`src/rtl/fp24_pkg.sv`:
```
// Shared field layout, packed view and value classes for the 24-bit float format.
package fp24_pkg;

  localparam int SIGN_BIT = 23;
  localparam int EXP_MSB  = 22;
  localparam int EXP_LSB  = 15;
  localparam int MANT_W   = 15;
  localparam int EXP_BIAS = 127;
  localparam int EXP_MAX  = 255;

  typedef struct packed {
    logic                     sign;
    logic [EXP_MSB-EXP_LSB:0] exp;
    logic [MANT_W-1:0]        mant;
  } fp24_t;

  typedef enum logic [1:0] {
    FP_ZERO,
    FP_NORM,
    FP_INF,
    FP_NAN
  } fp_class_e;

  // Denormals share the zero class: they are flushed before conversion.
  function automatic fp_class_e fp24_classify(input fp24_t f);
    fp_class_e c;
    if (f.exp == '0)
      c = FP_ZERO;
    else if (int'(f.exp) == EXP_MAX)
      c = (f.mant == '0) ? FP_INF : FP_NAN;
    else
      c = FP_NORM;
    return c;
  endfunction

endpackage

```
`src/rtl/fp24_shift_round.sv`:
```
// Second-stage datapath: aligns the 16-bit significand by a signed shift, rounds,
// and flags results that cannot be represented for the given sign.
module fp24_shift_round #(
  parameter int OUT_WIDTH     = 32,
  parameter int ROUND_NEAREST = 1
) (
  input  logic                 [15:0]          m,
  input  logic signed          [9:0]           sh,
  input  logic                                 sign,
  output logic                 [OUT_WIDTH-1:0] mag,
  output logic                                 overflow
);

  localparam int MW     = OUT_WIDTH + 1;
  // Largest left shift whose result still fits exactly in MW bits; beyond it
  // the leading one lands at or above bit OUT_WIDTH, which always overflows.
  localparam int SH_FIT = OUT_WIDTH - 16;
  localparam logic [MW-1:0] LIM_NEG = MW'(1) << (OUT_WIDTH - 1);
  localparam logic [MW-1:0] LIM_POS = LIM_NEG - MW'(1);

  int          sh_i;
  int          rshift;
  logic        big;
  logic [MW-1:0] wide;
  logic [31:0] frac_ext;
  logic        guard;
  logic        sticky;
  logic        round_up;

  always_comb begin
    sh_i     = int'(sh);
    rshift   = 0;
    big      = 1'b0;
    wide     = '0;
    frac_ext = '0;
    guard    = 1'b0;
    sticky   = 1'b0;
    round_up = 1'b0;
    if (sh_i >= 0) begin
      if (sh_i > SH_FIT)
        big = 1'b1;
      else
        wide = MW'(m) << sh_i;
    end else begin
      rshift = -sh_i;
      // Shifts of 17 or more leave nothing, not even a guard bit.
      if (rshift <= 16) begin
        frac_ext = {m, 16'b0} >> rshift;
        guard    = frac_ext[15];
        sticky   = |frac_ext[14:0];
        round_up = (ROUND_NEAREST != 0) && guard && (sticky || frac_ext[16]);
        wide     = MW'(frac_ext[31:16]) + MW'(round_up);
      end
    end
    overflow = big || (wide > (sign ? LIM_NEG : LIM_POS));
  end

  assign mag = wide[OUT_WIDTH-1:0];

endmodule

```
`src/rtl/fp24_to_fixed.sv`:
```
// Two-stage fp24 to signed Q-format converter with valid/ready on both sides.
// A beat transfers on a side when valid && ready are both high at the clock edge.
module fp24_to_fixed
  import fp24_pkg::*;
#(
  parameter int OUT_WIDTH     = 32,
  parameter int FRAC_BITS     = 8,
  parameter int ROUND_NEAREST = 1
) (
  input  logic                 clk,
  input  logic                 rst_n,
  input  logic                 in_valid,
  output logic                 in_ready,
  input  logic [23:0]          in_data,
  output logic                 out_valid,
  input  logic                 out_ready,
  output logic [OUT_WIDTH-1:0] out_data,
  output logic                 out_sat,
  output logic                 out_invalid
);

  localparam logic [OUT_WIDTH-1:0] POS_MAX = {1'b0, {(OUT_WIDTH-1){1'b1}}};
  localparam logic [OUT_WIDTH-1:0] NEG_MIN = {1'b1, {(OUT_WIDTH-1){1'b0}}};

  fp24_t             in_f;
  int                sh_calc;
  logic              s2_en;
  logic              s1_advance;
  logic              in_fire;

  logic              s1_valid;
  logic              s1_sign;
  fp_class_e         s1_class;
  logic signed [9:0] s1_sh;
  logic [15:0]       s1_m;

  logic [OUT_WIDTH-1:0] mag;
  logic                 ovf;
  logic [OUT_WIDTH-1:0] res_data;
  logic                 res_sat;
  logic                 res_inv;

  assign in_f       = in_data;
  assign s2_en      = !out_valid || out_ready;
  assign s1_advance = s1_valid && s2_en;
  assign in_ready   = !s1_valid || s1_advance;
  assign in_fire    = in_valid && in_ready;

  // Shift that places the significand's binary point FRAC_BITS above bit 0.
  always_comb sh_calc = int'(in_f.exp) - (EXP_BIAS + MANT_W) + FRAC_BITS;

  always_ff @(posedge clk or negedge rst_n) begin
    if (!rst_n) begin
      s1_valid <= 1'b0;
      s1_sign  <= 1'b0;
      s1_class <= FP_ZERO;
      s1_sh    <= '0;
      s1_m     <= '0;
    end else begin
      if (in_fire) begin
        s1_valid <= 1'b1;
        s1_sign  <= in_f.sign;
        s1_class <= fp24_classify(in_f);
        s1_sh    <= 10'(sh_calc);
        s1_m     <= {1'b1, in_f.mant};
      end else if (s1_advance) begin
        s1_valid <= 1'b0;
      end
    end
  end

  fp24_shift_round #(
    .OUT_WIDTH    (OUT_WIDTH),
    .ROUND_NEAREST(ROUND_NEAREST)
  ) u_shift_round (
    .m       (s1_m),
    .sh      (s1_sh),
    .sign    (s1_sign),
    .mag     (mag),
    .overflow(ovf)
  );

  always_comb begin
    res_data = '0;
    res_sat  = 1'b0;
    res_inv  = 1'b0;
    case (s1_class)
      FP_NAN: res_inv = 1'b1;
      FP_INF: begin
        res_sat  = 1'b1;
        res_data = s1_sign ? NEG_MIN : POS_MAX;
      end
      FP_NORM: begin
        if (ovf) begin
          res_sat  = 1'b1;
          res_data = s1_sign ? NEG_MIN : POS_MAX;
        end else begin
          res_data = s1_sign ? (~mag + 1'b1) : mag;
        end
      end
      default: ;
    endcase
  end

  // Output register only reloads when it is empty or being drained, so a
  // stalled result stays put.
  always_ff @(posedge clk or negedge rst_n) begin
    if (!rst_n) begin
      out_valid   <= 1'b0;
      out_data    <= '0;
      out_sat     <= 1'b0;
      out_invalid <= 1'b0;
    end else if (s2_en) begin
      out_valid <= s1_valid;
      if (s1_valid) begin
        out_data    <= res_data;
        out_sat     <= res_sat;
        out_invalid <= res_inv;
      end
    end
  end

endmodule
```
`config.mk`:
```
export PLATFORM = ihp-sg13g2
export DESIGN_NAME = fp24_to_fixed
export DESIGN_NICKNAME = d
export VERILOG_FILES = /design/src/rtl/fp24_pkg.sv /design/src/rtl/fp24_shift_round.sv /design/src/rtl/fp24_to_fixed.sv
export SDC_FILE = /design/constraint.sdc
export NUM_CORES = 1
export LEC_CHECK = 0
export BUFFER_PORTS_ARGS = -buffer_cell sg13g2_buf_2
export CORE_MARGIN = 30
export CORE_UTILIZATION = 45
export CTS_BUF_LIST = sg13g2_buf_2
export CTS_CLUSTER_DIAMETER = 200
export DETAILED_ROUTE_END_ITERATION = 6
export GPL_TIMING_DRIVEN = 0
export SETUP_SLACK_MARGIN = 0.3
export SLEW_MARGIN = 25
export SYNTH_ARGS = -nofsm -noshare
export SYNTH_HDL_FRONTEND = slang
export SYNTH_SLANG_ARGS = --single-unit
```
`constraint.sdc`:
```
create_clock -name clk -period 4.6 [get_ports clk]
set_clock_uncertainty 0.2 [all_clocks]
set_input_delay 0.92 -clock clk [delete_from_list [all_inputs] [get_ports clk]]
set_output_delay 0.92 -clock clk [all_outputs]
set_load 0.01 [all_outputs]
```
Word-level counts from Yosys, hierarchy flattened
Index checks and enable logic that the tools add are counted.
Word-level totals
  flip-flop bits (word level): 65
  input bits: 28
  word-level logic and storage cells: 57
  output and inout port bits: 36
Operators by class
  $lt $le $gt $ge: 4
  add/subtract/negate cells: 5
  mux-type cells: 18
  equality and inequality tests: 4
  shifts and indexed selects: 2
  bitwise operators: 1
  reduce and logical (&&, ||, !) cells: 14
Operator list (count)
  32-bit two-way mux: 4
  33-bit two-way mux: 3
  32-bit case mux with 2 select lines: 1
  33-bit greater-than comparator: 1
  16-bit by 32-bit << shifter with 33-bit output: 1
  32-bit by 1-bit adder with 32-bit output, second input constant: 1
  32-bit by 6-bit less-or-equal comparator with 1-bit output, second input constant: 1
  10-bit negation with 32-bit output: 1
  32-bit inverter: 1
  32-bit by 32-bit right shift with 32-bit output: 1
  16-bit by 1-bit adder with 17-bit output: 1
  15-bit zero test: 1
  15-bit OR reduction: 1
  9-bit by 5-bit adder with 10-bit output, second input constant: 1
  10-bit by 1-bit greater-or-equal comparator with 1-bit output, second input constant: 1
  10-bit by 6-bit greater-than comparator with 1-bit output, second input constant: 1
  8-bit by 8-bit subtractor with 9-bit output, second input constant: 1
  8-bit by 1-bit == test with 1-bit output, second input constant: 1
  8-bit zero test: 1
  1-bit two-way mux: 7
  2-bit == test, second input constant: 2
  1-bit logical OR: 4
  2-bit two-way mux: 2
  1-bit logical AND: 3
  5 further kinds: 6

Longest topological paths before layout
Gate-level depths: netlist of the first run.
  depth in word-level cells: 13
  gate-level depth with buffers: 21
  depth with buffers taken out: 13

Modules after synthesis
From an unflattened synthesis of the first run, not the netlist that was laid out.
Unflattened totals
  cells, all modules: 1039
  area total of the unflattened synthesis: 13780.9 um^2
Modules (own cells, without submodules)
  fp24_to_fixed: area each 7293.5 um^2, cells each 469, times used 1, sequential area each 3135.3 um^2
  fp24_shift_round: area each 6487.4 um^2, cells each 570, times used 1, sequential area each 0.0 um^2

Worst setup path before layout of the first run
OpenSTA, ideal clock, no wires.
  path kind: register -> register
  from: reg s1_sh[1]
  to: reg out_data[24]
  library setup time: 0.138 ns
  clock period less this slack: 2.858 ns
  data required time: 4.262 ns
  arrival: 2.519 ns
  cell stages (with the launch flop): 20
  buffers on the path: 6
  path slack: 1.742 ns
  cells stage by stage: dfrbpq_1 nor4_2 buf_8 nand4_1 a21oi_2 nand3b_1 buf_4 a221oi_1 buf_4 and3_1 buf_8 a221oi_1 nor4_2 and4_1 buf_8 nand4_1 buf_4 o21ai_1 nand2_1 a221oi_1
On the way
  word-level cells in the longest chain between the ends: 13
  elaborated cells between the ends (all ways): 22
  those cells by class: add/sub (3); order compare (4); shift (2); mux (8); bitwise (1); reduce/logical (4)
Ends and longest elaborated chain
  start: declaration: line fp24_to_fixed.sv:34  | logic signed [9:0] s1_sh;
  start signal: assignment: line fp24_to_fixed.sv:64  | s1_sh <= 10'(sh_calc);
  10-bit negation with 32-bit output: line fp24_shift_round.sv:45  | rshift = -sh_i;
  32-bit by 32-bit right shift with 32-bit output: line fp24_shift_round.sv:48  | frac_ext = {m, 16'b0} >> rshift;
  15-bit OR reduction: line fp24_shift_round.sv:50  | sticky = |frac_ext[14:0];
  1-bit logical OR: line fp24_shift_round.sv:51  | round_up = (ROUND_NEAREST != 0) && guard && (sticky || frac_ext[16]);
  1-bit logical AND: line fp24_shift_round.sv:51
  16-bit by 1-bit adder with 17-bit output: line fp24_shift_round.sv:52  | wide = MW'(frac_ext[31:16]) + MW'(round_up);
  33-bit two-way mux: line fp24_shift_round.sv:47  | if (rshift <= 16) begin
  33-bit two-way mux: line fp24_shift_round.sv:39  | if (sh_i >= 0) begin
  32-bit inverter: line fp24_to_fixed.sv:98  | res_data = s1_sign ? (~mag + 1'b1) : mag;
  32-bit by 1-bit adder with 32-bit output: line fp24_to_fixed.sv:98
  32-bit two-way mux: line fp24_to_fixed.sv:98
  32-bit two-way mux *: line fp24_to_fixed.sv:94  | if (ovf) begin
  32-bit case mux with 2 select lines *: line fp24_to_fixed.sv:87  | case (s1_class)
  end signal: assignment: line fp24_to_fixed.sv:116  | out_data <= res_data;
  end: declaration: line fp24_to_fixed.sv:17  | output logic [OUT_WIDTH-1:0] out_data,
Every way passes the cells marked *; elsewhere a longest branch is shown, timed or not.
A chain may end at the register's enable or synchronous reset.

Worst setup path in the final report of the first run
  from: reg s1_sh[1]
  to: reg out_data[17]
The elaborated chain is that of the path after synthesis.

==> results of run 1 <==
==> worst register-to-register path, delay by kind of cell (launching register included) <==
family	cells	stage delay, ns
simple gates	5	0.64
buf+inv	14	2.00
compound gates	6	0.92
flops	1	0.23
==> flip-flops by register name, indices dropped and copies added, names as in the netlist <==
signal and count:
s1_valid 1, s1_sh 9, s1_class 2, out_invalid 1
out_sat 1, out_valid 1, out_data 32, s1_sign 1
s1_m 16
==> per-layer routing <==
layer | wire, um | global-route usage
Metal5 | 214 | 0.0004458
Metal4 | 2336 | 0.002161
Metal3 | 19070 | 0.1675
Metal2 | 17490 | 0.2131
==> power by group <==
part | switching, mW | internal [mW]
clock network | 0.132 | 0.0718
logic | 0.758 | 0.531
registers | 0.0376 | 0.897
==> cells by family after synthesis <==
family | synth area share
and+or+nand+nor | 0.3095
DFF | 0.2342
muxes | 0.1392
AOI/OAI and AO/OA | 0.2012
buffers and inverters | 0.08879
xor gates and xnor gates | 0.02711
==> synth_stat cells, types with 20 or more instances <==
master and n:
sg13g2_a21o_1 22, sg13g2_a21oi_1 79, sg13g2_a221oi_1 30, sg13g2_a22oi_1 40
sg13g2_and2_1 35, sg13g2_buf_1 70, sg13g2_buf_2 20, sg13g2_dfrbpq_1 64
sg13g2_inv_1 45, sg13g2_mux2_1 67, sg13g2_nand2_1 98, sg13g2_nand2b_1 28
sg13g2_nand3_1 75, sg13g2_nand4_1 20, sg13g2_nor2_1 64, sg13g2_nor2b_1 21
sg13g2_nor3_1 30, sg13g2_o21ai_1 88
==> worst max path at each step <==
stage | from | end | slack, ns | depth (start not counted)
6_report | s1_sh[1]$_DFFE_PN0P_ | out_data[17]$_DFFE_PN0P_ | 0.48 | 25
5_1_grt | s1_sh[1]$_DFFE_PN0P_ | out_data[17]$_DFFE_PN0P_ | 0.35 | 25
4_1_cts | s1_sh[0]$_DFFE_PN0P_ | out_data[17]$_DFFE_PN0P_ | 0.35 | 23
3_5_place_dp | s1_sh[0]$_DFFE_PN0P_ | out_data[17]$_DFFE_PN0P_ | 0.29 | 24
3_3_place_gp | s1_sh[0]$_DFFE_PN0P_ | out_data[24]$_DFFE_PN0P_ | 1.15 | 17
2_1_floorplan | s1_sh[1]$_DFFE_PN0P_ | out_data[24]$_DFFE_PN0P_ | 1.74 | 19
==> through the flow <==
step	power [mW]	setup WS, ns	util	cells
after floorplan	1.789	1.742	-	1038
after global placement	2.133	1.147	0.4775	1101
after detailed placement	2.194	0.2924	0.5001	1192
after CTS	2.399	0.3535	0.5056	1209
after global routing	2.566	0.3531	0.5088	1218
final	2.428	0.4778	0.5088	1218
==> cell type report <==
cell class,count,area share
plain buffers,105,0.06344
clock buffers,17,0.01037
inverters,45,0.01647
multi-input cells,824,0.6110
flip-flops and latches,64,0.2108
repair buffers,163,0.08796
==> timing repair <==
item	in CTS	in global routing
resized for setup	1	9
setup buffers	0	9
setup endpoints to repair	2	17
gates cloned	0	0
pin swaps	0	7
==> results list, run 1 <==
- The flow ran to the end, but the final reports show violations.
* Failing checks: max-fanout violations
- Power density of the placed cells: 163.3 nW/um^2
- Number of nets in the synthesized netlist: 1,066
- Summed over all cells, the static leakage comes to 949.8 nW.
- Std-Cell Rows: 45
* Number of cell instances on the worst register-to-register path: 25
* I/O pin total: 64
- 1st-iter DRT viols: 738
- The critical path is of the register to register type.
- Count of warnings emitted by yosys: 1
- Summing every instance area after synthesis gives 13,390 um^2.
- 0 antenna diodes ended up in the layout.
* Largest fanout on the critical path: 8
- Register-to-register setup slack: 0.48 ns
- The top cell types in the final layout, fill and taps aside, are sg13g2_buf_1 (164), sg13g2_buf_2 (106), sg13g2_nand2_1 (98), sg13g2_o21ai_1 (88), sg13g2_a21oi_1 (76).
* Fraction of post-synthesis cell area in the top cell type by area: 0.2342
- DIE WIDTH: 232.5 um
* Placer's final routability congestion estimate: 0.5177
- Cell depth of the worst min-delay path: 2
* Maximum number of pins on one net before global-route repair: 17
- Number of tap instances: 0
- The number of global-route vias before repair is 8,661.
* Worst supply voltage drop on vdd: 6.077 mV
* Measured slew at the worst slew-check pin: 0.5945 ns
* Number of max-fanout violations in the final report: 1
* Time the worst path needs with I/O delays and setup: 4.122 ns
* Port Buffer Count: 63
- Total overflow reported by the global router: 0
- Of the synthesized area, sequential elements account for 0.2342.
* Initial antenna violation count: 0
* First-pass iteration count of the detailed router: 5
* Rel. slew slack: 0.7629
- In this run the most critical hold path is launched from out_data[21]$_DFFE_PN0P_.
- Sequential standard cell area: 3135 um^2
- The multi-input combinational cells in the finished layout cover a total of 9087 um^2.
* DIE HEIGHT: 232.5 um
- The endpoint identified for the worst register-to-register timing path is out_data[17]$_DFFE_PN0P_.
- Post-Syn Instances: 1,038
* Post-detailed-placement cell area: 14,620 um^2
- With fillers left out, the area of the finished cells amounts to 14,870 um^2.
- In this run, distinct cell masters in the synthesized netlist total 34.
* Maximum buffer depth of the clock tree: 2
* Delay of the slowest critical-path stage: 0.23 ns
- For this run, the total global-route usage over all layers was measured as 0.09472.
* Setup repair after global routing missed its margin: false
- For this run, the top clock speed supported by timing is 242.6 MHz.
- Wire length of the first global-routing pass: 59.46 mm
* Endpoint of the worst hold path: out_data[21]$_DFFE_PN0P_
- Std-Cell Core Area: 29,230 um^2
- The detailed router placed 8,606 vias in this run.
- Of all cell types, the one taking the most synthesized area is sg13g2_dfrbpq_1.
- The tool flagged a number of max-cap violations equal to 0.
- Buffers inserted to repair hold after CTS numbered 0.
- The number of pins exceeding their max-slew limit in the final report came to 0.
- Die Outline Area: 54,040 um^2
- TritonCTS Sinks: 64
* Final setup vio count: 0
- Initial core utilization: 0.4580
- Required @ worst endpoint: 4.63 ns
- The clock reaches the later pin of the worst-skew pair after 0.35 ns.
- Startpoint of the worst register-to-register path: s1_sh[1]$_DFFE_PN0P_
- Dividing the detail-routed via count by the number of cells gives 7.066.
- The tree is rooted in a sg13g2_buf_2.
- The final hold violation count was 0.
* CTS tree: done
* Leading register cell type out of synthesis: sg13g2_dfrbpq_1
- Hold Path Class: register to register
- Layout area overhead: 11.10%
* Main area contributors after synthesis: sg13g2_dfrbpq_1 (23%), sg13g2_mux2_1 (9.1%), sg13g2_o21ai_1 (6.0%)
* Critical-path top delay cell: sg13g2_dfrbpq_1
- The worst setup path is captured at a register.
- In the final layout, the share of cells above drive strength 1 is 0.1133.
- Number of register bits inferred by synthesis: 64
* Clock transition at the register clock pins on the worst setup and hold paths after CTS: 0.06 ns
- For this run, the post-layout net count is 1,248.
- Of the available clock period, the critical path in the final layout requires 0.8961.
- Fill cell total of the finished layout: 1,830
* Detail Placement HPWL: 32.27 mm
- The H-tree was split into 4 levels.
- Mean Syn Cell Area: 12.90 um^2
- The kind of cell with the highest combined delay along the critical path is buffers and inverters.
- The number of clock buffers added by TritonCTS is 17.
- Once detail routing completed, the nets flagged for antenna violations numbered 0.
* Drt total wl: 39.11 mm
* Category of the worst setup path launch point: register
* Final routed wire length divided by cell count: 32.11 um
- Across all hold checks on the routed design, the worst slack comes to 0.09394 ns.
* Arrival time worst endpoint: 4.15 ns
* DRC viols: 0
- Total Neg Setup Slack: 0 ns
- Most frequent standard cell in the layout excluding fill and tap cells: sg13g2_buf_1
* CP bufs+invs: 14
No activity file was read; power rests on OpenSTA's default activity.
==> run 2, diff against run 1 <==
CORE_MARGIN = 24   (was 30)
==> run 2 against run 1 <==
Net effect:
- the run still ends with max-fanout violations unresolved
- register-to-register slack better by 0.08 ns
- power grew 0.25%
- flip-flop and latch count is the same
- die area down 10%
- maximum frequency is 2.0% higher
- cell count is 0.66% lower
- largest cell class unchanged
- largest power group unchanged
==> results list, run 2 (same netlist as run 1, synthesis figures left out) <==
- The run finished, with violations left.
- Failing checks: max-fanout violations
- Placer's final routability congestion estimate: 0.5233 (+1.1%)
- The y dimension of the die is 220.5 um (-5.2%).
- The endpoint identified for the worst register-to-register timing path is out_data[25]$_DFFE_PN0P_.
- The starting utilization of the core area was 0.4671 (+0.009104).
- The antenna diode count is 0 (unchanged).
* P_sw: 935.3 uW (+0.93%)
* Most frequent standard cell in the layout excluding fill and tap cells: sg13g2_buf_1
- The fraction of power spent switching nets is 0.3843 (+0.002582).
- I/O pin total: 64 (unchanged)
- The fill cell total of the finished layout was 1,807 (-1.3%).
* Count of antenna-violating nets left after detailed routing: 0 (unchanged)
- Startpoint of the worst register-to-register path: s1_sh[1]$_DFFE_PN0P_
* TritonCTS Sinks: 64 (unchanged)
* Detailed-route via count: 8,650 (+0.51%)
- The number of buffers created by CTS is 17 (unchanged).
- The final cell area excluding filler cells came to 14,810 um^2 (-0.40%).
* Clock network fraction of total power: 0.085 (about the same)
- Maximum buffer depth of the clock tree: 2 (unchanged)
- Cell Count Post-Placement: 1,192 (unchanged)
- Worst setup path class: register to register
- The floorplan row count is 44 (-2.2%).
- CTS tree: done
- The register-to-register path setup slack was 0.56 ns (+0.08 ns).
* Period utilisation layout: 0.8790 (-0.01715)
- The internal power contribution is 1.498 mW (-0.16%).
- Cell depth of the worst min-delay path: 2 (unchanged)
- The critical-path maximum fanout is 8 (unchanged).
* Post-layout power: 2.434 mW (+0.25%)
- The number of global-route vias before repair is 8,701 (+0.46%).
- The required time of the critical path is 4.60 ns (-0.03 ns).
- The worst hold path terminates at out_sat$_DFFE_PN0P_.
* Fin. Hold Viols: 0 (unchanged)
- Number of buffers inserted by hold repair at cts: 0 (unchanged)
- The HPWL reported at the end of detailed placement came to 32.30 mm (about the same).
* Clock transition at the register clock pins on the worst setup and hold paths after CTS: 0.06 ns (about the same)
* Initial antenna violation count: 0 (unchanged)
- The detailed-router iteration count before antenna repair came to 7 (+2).
- The library cells used most frequently in the layout, excluding fill and tap cells, are sg13g2_buf_1 (156), sg13g2_buf_2 (106), sg13g2_nand2_1 (98), sg13g2_o21ai_1 (88), sg13g2_a21oi_1 (78).
* Worst hold path startpoint: out_sat$_DFFE_PN0P_
- Total Neg Setup Slack: 0 ns (unchanged)
* Die Outline Area: 48,610 um^2 (-10%)
* Power density of the placed cells: 164.3 nW/um^2 (+0.66%)
- The width of the die was 220.5 um (-5.2%).
* Hold Path Class: register to register
- Fraction of layout cells with a size suffix above 1: 0.1140 (+0.0007491)
* Maximum number of pins on one net before global-route repair: 17 (unchanged)
* Largest registers: out_data x32, s1_m x16, s1_sh x9
* Number of tap instances: 0 (unchanged)
* Arrival time worst endpoint: 4.04 ns (-0.11 ns)
* Final setup vio count: 0 (unchanged)
- Wire length of the first global-routing pass: 60.00 mm (+0.90%)
- The routed wire length per instance is 32.42 um (+0.98%).
- Worst supply voltage drop on vdd: 2.605 mV (-57%)
- STA classifies the critical path startpoint as a register.
- Total routing usage reported by global routing: 0.1074 (+0.01269)
- The relative slew slack was 0.7788 (+0.01589).
* Max-cap violations: 0 (unchanged)
* Flip-flop count of the largest register, all copies and words added: 32 (unchanged)
- Time the worst path needs with I/O delays and setup: 4.043 ns (-0.07891 ns)
* Clk root buf: sg13g2_buf_2
- Std-Cell Core Area: 28,660 um^2 (-1.9%)
- Drt total wl: 39.23 mm (+0.31%)
- The number of DRC markers in iteration 0 came to 676 (-8.4%).
- Peak Freq: 247.3 MHz (+2.0%)
- The worst setup path is captured at a register.
* Measured slew at the worst slew-check pin: 0.5546 ns (-0.03985 ns)
- Post-detailed-placement cell area: 14,620 um^2 (unchanged)
* Power share of the sequential group: 0.385 (about the same)
- The number of port buffers was 63 (unchanged).
- Compared with the post-synthesis result, the final layout area differs by 10.65%.
- The worst path setup slack after routing was 0.5567 ns (+0.07891 ns).
* Number of max-slew violations in the final report: 0 (unchanged)
* Non-Filler Instances: 1,210 (-0.66%)
- The number of max-fanout violations in the final report was 1 (unchanged).
* Number of cell instances on the worst register-to-register path: 23 (-8.0%)
- out_data holds more flip-flops than any other register.
- The worst slack at placement came to 0.2876 ns (-0.004759 ns).
- Post-detailed-route via-to-cell ratio: 7.149 (+1.2%)
- The final global-route overflow total was 0 (unchanged).
* H-tree depth reported by CTS: 4 (unchanged)
* Leakage power total: 910.9 nW (-4.1%)
- Setup repair after global routing missed its margin: false
- The part of the power in combinational logic came to 0.530 (about the same).
* Net count of the finished layout: 1,240 (-0.64%)
* DRC viols: 0 (unchanged)
- The worst-skew pair later-pin latency was 0.34 ns (about the same).
run 2: cell types whose count changed in the layout (fill, tap and decap cells not counted), sizes merged:
cell  change
buf       -8
run 2: critical path: stages, from the launching register on:
cell             delay (ns)
sg13g2_dfrbpq_1        0.23
sg13g2_buf_8           0.10
sg13g2_buf_2           0.14
sg13g2_buf_4           0.14
sg13g2_buf_4           0.10
sg13g2_buf_2           0.14
sg13g2_buf_2           0.13
sg13g2_buf_2           0.15
sg13g2_buf_2           0.12
sg13g2_buf_1           0.16
sg13g2_buf_2           0.13
sg13g2_buf_2           0.15
sg13g2_mux2_2          0.26
sg13g2_a21o_1          0.15
sg13g2_nor4_2          0.26
sg13g2_and4_1          0.23
sg13g2_a21oi_2         0.12
sg13g2_nor3_1          0.18
sg13g2_a21oi_2         0.16
sg13g2_buf_4           0.12
sg13g2_buf_1           0.16
sg13g2_o21ai_1         0.13
sg13g2_nand3_1         0.13
sg13g2_a22oi_1         0.09
run 2: final cells by class:
class | instances | area [um^2] | area share
clock buffers | 17 | 154.2 | 0.01041
multi-input cells | 824 | 9085 | 0.6133
repair buffers | 155 | 1250 | 0.08439
plain buffers | 105 | 943.5 | 0.06369
inverters | 45 | 244.9 | 0.01654
flip-flops and latches | 64 | 3135 | 0.2117
run 2: power by group through the flow:
stage / Sequential [mW] / Combinational [mW] / Clock, mW
2_1_floorplan: 0.960 / 0.829 / 0
3_3_place_gp: 0.945 / 1.19 / 0
3_5_place_dp: 0.949 / 1.25 / 0
4_1_cts: 0.938 / 1.25 / 0.211
5_1_grt: 0.946 / 1.38 / 0.232
6_report: 0.937 / 1.29 / 0.207
run 2: stage by stage:
step,hold slack (ns),utilization
floorplan,0.08277,-
global placement,0.07580,0.4870
detailed placement,0.07899,0.5101
CTS,0.09453,0.5156
global route,0.1160,0.5168
finish,0.09151,0.5168
run 2: worst max-delay path by stage:
stage                          from                       end  slack, ns  cells after the start
6_report       s1_sh[1]$_DFFE_PN0P_  out_data[25]$_DFFE_PN0P_       0.56                     23
5_1_grt        s1_sh[1]$_DFFE_PN0P_  out_data[25]$_DFFE_PN0P_       0.36                     24
4_1_cts        s1_sh[1]$_DFFE_PN0P_  out_data[25]$_DFFE_PN0P_       0.37                     23
3_5_place_dp   s1_sh[1]$_DFFE_PN0P_  out_data[25]$_DFFE_PN0P_       0.29                     23
3_3_place_gp   s1_sh[0]$_DFFE_PN0P_  out_data[24]$_DFFE_PN0P_       1.14                     17
2_1_floorplan  s1_sh[1]$_DFFE_PN0P_  out_data[24]$_DFFE_PN0P_       1.74                     19
run 2: what timing repair did:
| action | in CTS | in global routing |
|---|---|---|
| endpoints found under the setup margin | 3 | 16 |
| gates resized for setup | 2 | 8 |
| setup buffers | 0 | 1 |
| pin swaps | 0 | 1 |
run 2: per-layer routing:
| metal | track usage | up-vias | routed length, um |
|---|---|---|---|
| Metal4 | 0.005266 | 24 | 2803 |
| Metal5 | 0 | - | 131 |
| Metal1 | - | 4136 | - |
| Metal3 | 0.1930 | 430 | 19500 |
| Metal2 | 0.2355 | 4060 | 16800 |
==> run 3, diff against run 2 <==
CORE_ASPECT_RATIO = 1.5   (was unset)
==> run 3 against run 2 <==
Net effect:
- count of clock-buffer cells in the layout unchanged
- first-iteration DRC count increased by 40%
- design area increased by 0.38%
- register-to-register slack got worse by 0.05 ns
- clock power increased by 7%
- flip-flop and latch count unchanged
- the run still ends with max-fanout violations unresolved
- highest routed layer unchanged
==> results list, run 3 (same netlist as run 1, synthesis figures left out) <==
- The number of port buffers came to 63 (unchanged).
- Maximum number of pins on one net before global-route repair: 17 (unchanged)
- Metal2 Resource Use GR: 0.2843 (+0.04879)
- Largest registers: out_data x32, s1_m x16, s1_sh x9
- Flip-flop count of the largest register, all copies and words added: 32 (unchanged)
- Required @ worst endpoint: 4.59 ns (about the same)
- Biggest register: out_data
- The total power density per cell area came to 163.6 nW/um^2 (-0.44%).
* Busiest layer in global routing: Metal2
* CP bufs+invs: 15 (+2)
- The final design utilization was 0.5085 (-0.008308).
- Post-detailed-route via-to-cell ratio: 7.455 (+4.3%)
* Status: finished with violations
- CTS placed an instance of sg13g2_buf_2 at the clock tree root.
- The transition time at the pin with the least slew margin was 0.5571 ns (+0.002485 ns).
- Number of buffers inserted by hold repair at cts: 0 (unchanged)
- Detailed-route via count: 9,073 (+4.9%)
* Initial core utilization: 0.4578 (-0.009246)
* Detail Placement HPWL: 32.75 mm (+1.4%)
- The library cell used most frequently in the layout, excluding fill and tap cells, is sg13g2_buf_1.
- DIE HEIGHT: 259.2 um (+18%)
* Initial antenna violation count: 0 (unchanged)
- The worst slack at placement was -0.07694 ns (-0.3646 ns).
* Number of max-fanout violations in the final report: 1 (unchanged)
* DIE WIDTH: 188.8 um (-14%)
* 1st-iter DRT viols: 944 (+40%)
- The wire length on Metal3 came to 15.29 mm (-22%).
- Leakage power total: 951.7 nW (+4.5%)
- The critical path arrival came to 4.09 ns (+0.05 ns).
- The worst path setup slack after routing was 0.5025 ns (-0.05424 ns).
- The final hold violation count was 0 (unchanged).
- Drt total wl: 39.73 mm (+1.3%)
* Clock transition at the register clock pins on the worst setup and hold paths after CTS: 0.07 ns (about the same)
- Hold Path Class: register to register
- The remaining antenna violation count after routing came to 0 (unchanged).
- The remaining routing DRC violations is 0 (unchanged).
- Placer's final routability congestion estimate: 0.5474 (+4.6%)
- STA classifies the critical path endpoint as a register.
- Wire length of the first global-routing pass: 59.40 mm (-1.0%)
- Layout area overhead: 11.07%
* Failing checks: max-fanout violations
- The standard cell core area is 29,240 um^2 (+2.0%).
- Number of tap instances: 0 (unchanged)
- Total overflow reported by the global router: 0 (unchanged)
- H-tree depth reported by CTS: 4 (unchanged)
- Category of the worst setup path launch point: register
- The timing-limited maximum frequency came to 244.1 MHz (-1.3%).
- Net count of the finished layout: 1,247 (+0.56%)
* Delay of the slowest critical-path stage: 0.27 ns (about the same)
- Clock latency reported for the late side of the worst-skew pair: 0.34 ns (about the same)
- The floorplan row count came to 55 (+25%).
* Time the worst path needs with I/O delays and setup: 4.098 ns (+0.05424 ns)
- Largest delay contributor family on the critical path: buffers and inverters
- Vias in the first global route: 8,261 (-5.1%)
* Total Metal4 wirelength after detailed routing: 5.831 mm (+110%)
* Metal3 Usage GRT: 0.1402 (-0.05280)
- Total Neg Setup Slack: 0 ns (unchanged)
* Critical Path Most Common Cell: sg13g2_buf_2
- The final setup violation count came to 0 (unchanged).
- Number of max-slew violations in the final report: 0 (unchanged)
- The detailed-router iteration count before antenna repair is 5 (-2).
- The routed wire length per instance was 32.65 um (+0.70%).
* Max-cap violations: 0 (unchanged)
- Critical-path top delay cell: sg13g2_mux2_1
- Worst setup path class: register to register
* Wl on Metal2: 18.56 mm (+10%)
* I/O pin total: 64 (unchanged)
- Period utilisation layout: 0.8908 (+0.01179)
* Post-route standard cell area excluding fillers: 14,870 um^2 (+0.38%)
* CTS tree: done
- Fraction of layout cells with a size suffix above 1: 0.1142 (+0.0001657)
* Setup repair after global routing missed its margin: false
* TritonCTS Sinks: 64 (unchanged)
- The critical-path maximum fanout was 8 (unchanged).
- Commonest non-fill, non-tap cells in the layout: sg13g2_buf_1 (162), sg13g2_buf_2 (107), sg13g2_nand2_1 (98), sg13g2_o21ai_1 (88), sg13g2_a21oi_1 (77)
- The deepest clock path buffer count is 2 (unchanged).
- Worst supply voltage drop on vdd: 2.907 mV (+12%)
- The global-route total usage across every layer is 0.1060 (-0.001362).
- The relative slew slack was 0.7778 (-0.0009910).
- The Metal4 track utilization from global routing came to 0.01751 (+0.01225).
* Ant. Diodes: 0 (unchanged)
* Die Outline Area: 48,950 um^2 (+0.70%)
- Post-detailed-placement cell area: 14,630 um^2 (about the same)
* Number of CTS-inserted buffers: 17 (unchanged)
run 3: where the power goes:
group          internal (mW)  total [mW]  switching, mW
combinational          0.531        1.28          0.747
sequential             0.896       0.934         0.0377
clock                 0.0720       0.221          0.148
total                   1.50        2.43          0.933
run 3: path summary, 6_finish.rpt:
kind / start / to / slack, ns / cells past startpoint
max in group asynchronous: rst_n / out_data[11]$_DFFE_PN0P_ / 2.74 / 5
min reg2reg: out_data[21]$_DFFE_PN0P_ / out_data[21]$_DFFE_PN0P_ / 0.09 / 2
max reg2reg: s1_sh[1]$_DFFE_PN0P_ / out_data[25]$_DFFE_PN0P_ / 0.50 / 25
min: out_data[21]$_DFFE_PN0P_ / out_data[21]$_DFFE_PN0P_ / 0.09 / 2
max: s1_sh[1]$_DFFE_PN0P_ / out_data[25]$_DFFE_PN0P_ / 0.50 / 25
min in group asynchronous: rst_n / s1_m[1]$_DFFE_PN0P_ / 1.01 / 3
run 3: final cells by class:
type                            instances  area [um^2]
Buffer                                105        943.5
Timing Repair Buffer                  162         1303
Fill cell                            1820        14370
Multi-Input combinational cell        824         9088
Inverter                               45        244.9
Clock buffer                           17        154.2
Sequential cell                        64         3135
run 3: routing by layer:
| layer | part of all wire | vias up |
|---|---|---|
| Metal4 | 0.15 | 12 |
| Metal3 | 0.38 | 665 |
| Metal5 | 0.0013 | - |
| Metal1 | - | 4155 |
| Metal2 | 0.47 | 4241 |
run 3: tightest hold or removal path: stages (launching register included):
cell and delay, ns:
sg13g2_dfrbpq_1 0.19, sg13g2_inv_1 0.03, sg13g2_a21oi_1 0.05
run 3: repair_timing:
item	in CTS	in global routing
gates resized for setup	5	6
endpoints found under the hold margin	0	0
setup endpoints to repair	23	19
pin swaps	0	3
setup buffers	0	7
run 3: metrics by stage:
step	total power, mW	hold slack, ns	cells
floorplan	1.789	0.08277	1038
global placement	2.136	0.07724	1101
detailed placement	2.196	0.08197	1193
CTS	2.414	0.09892	1210
global route	2.583	0.1081	1217
finish	2.433	0.09356	1217
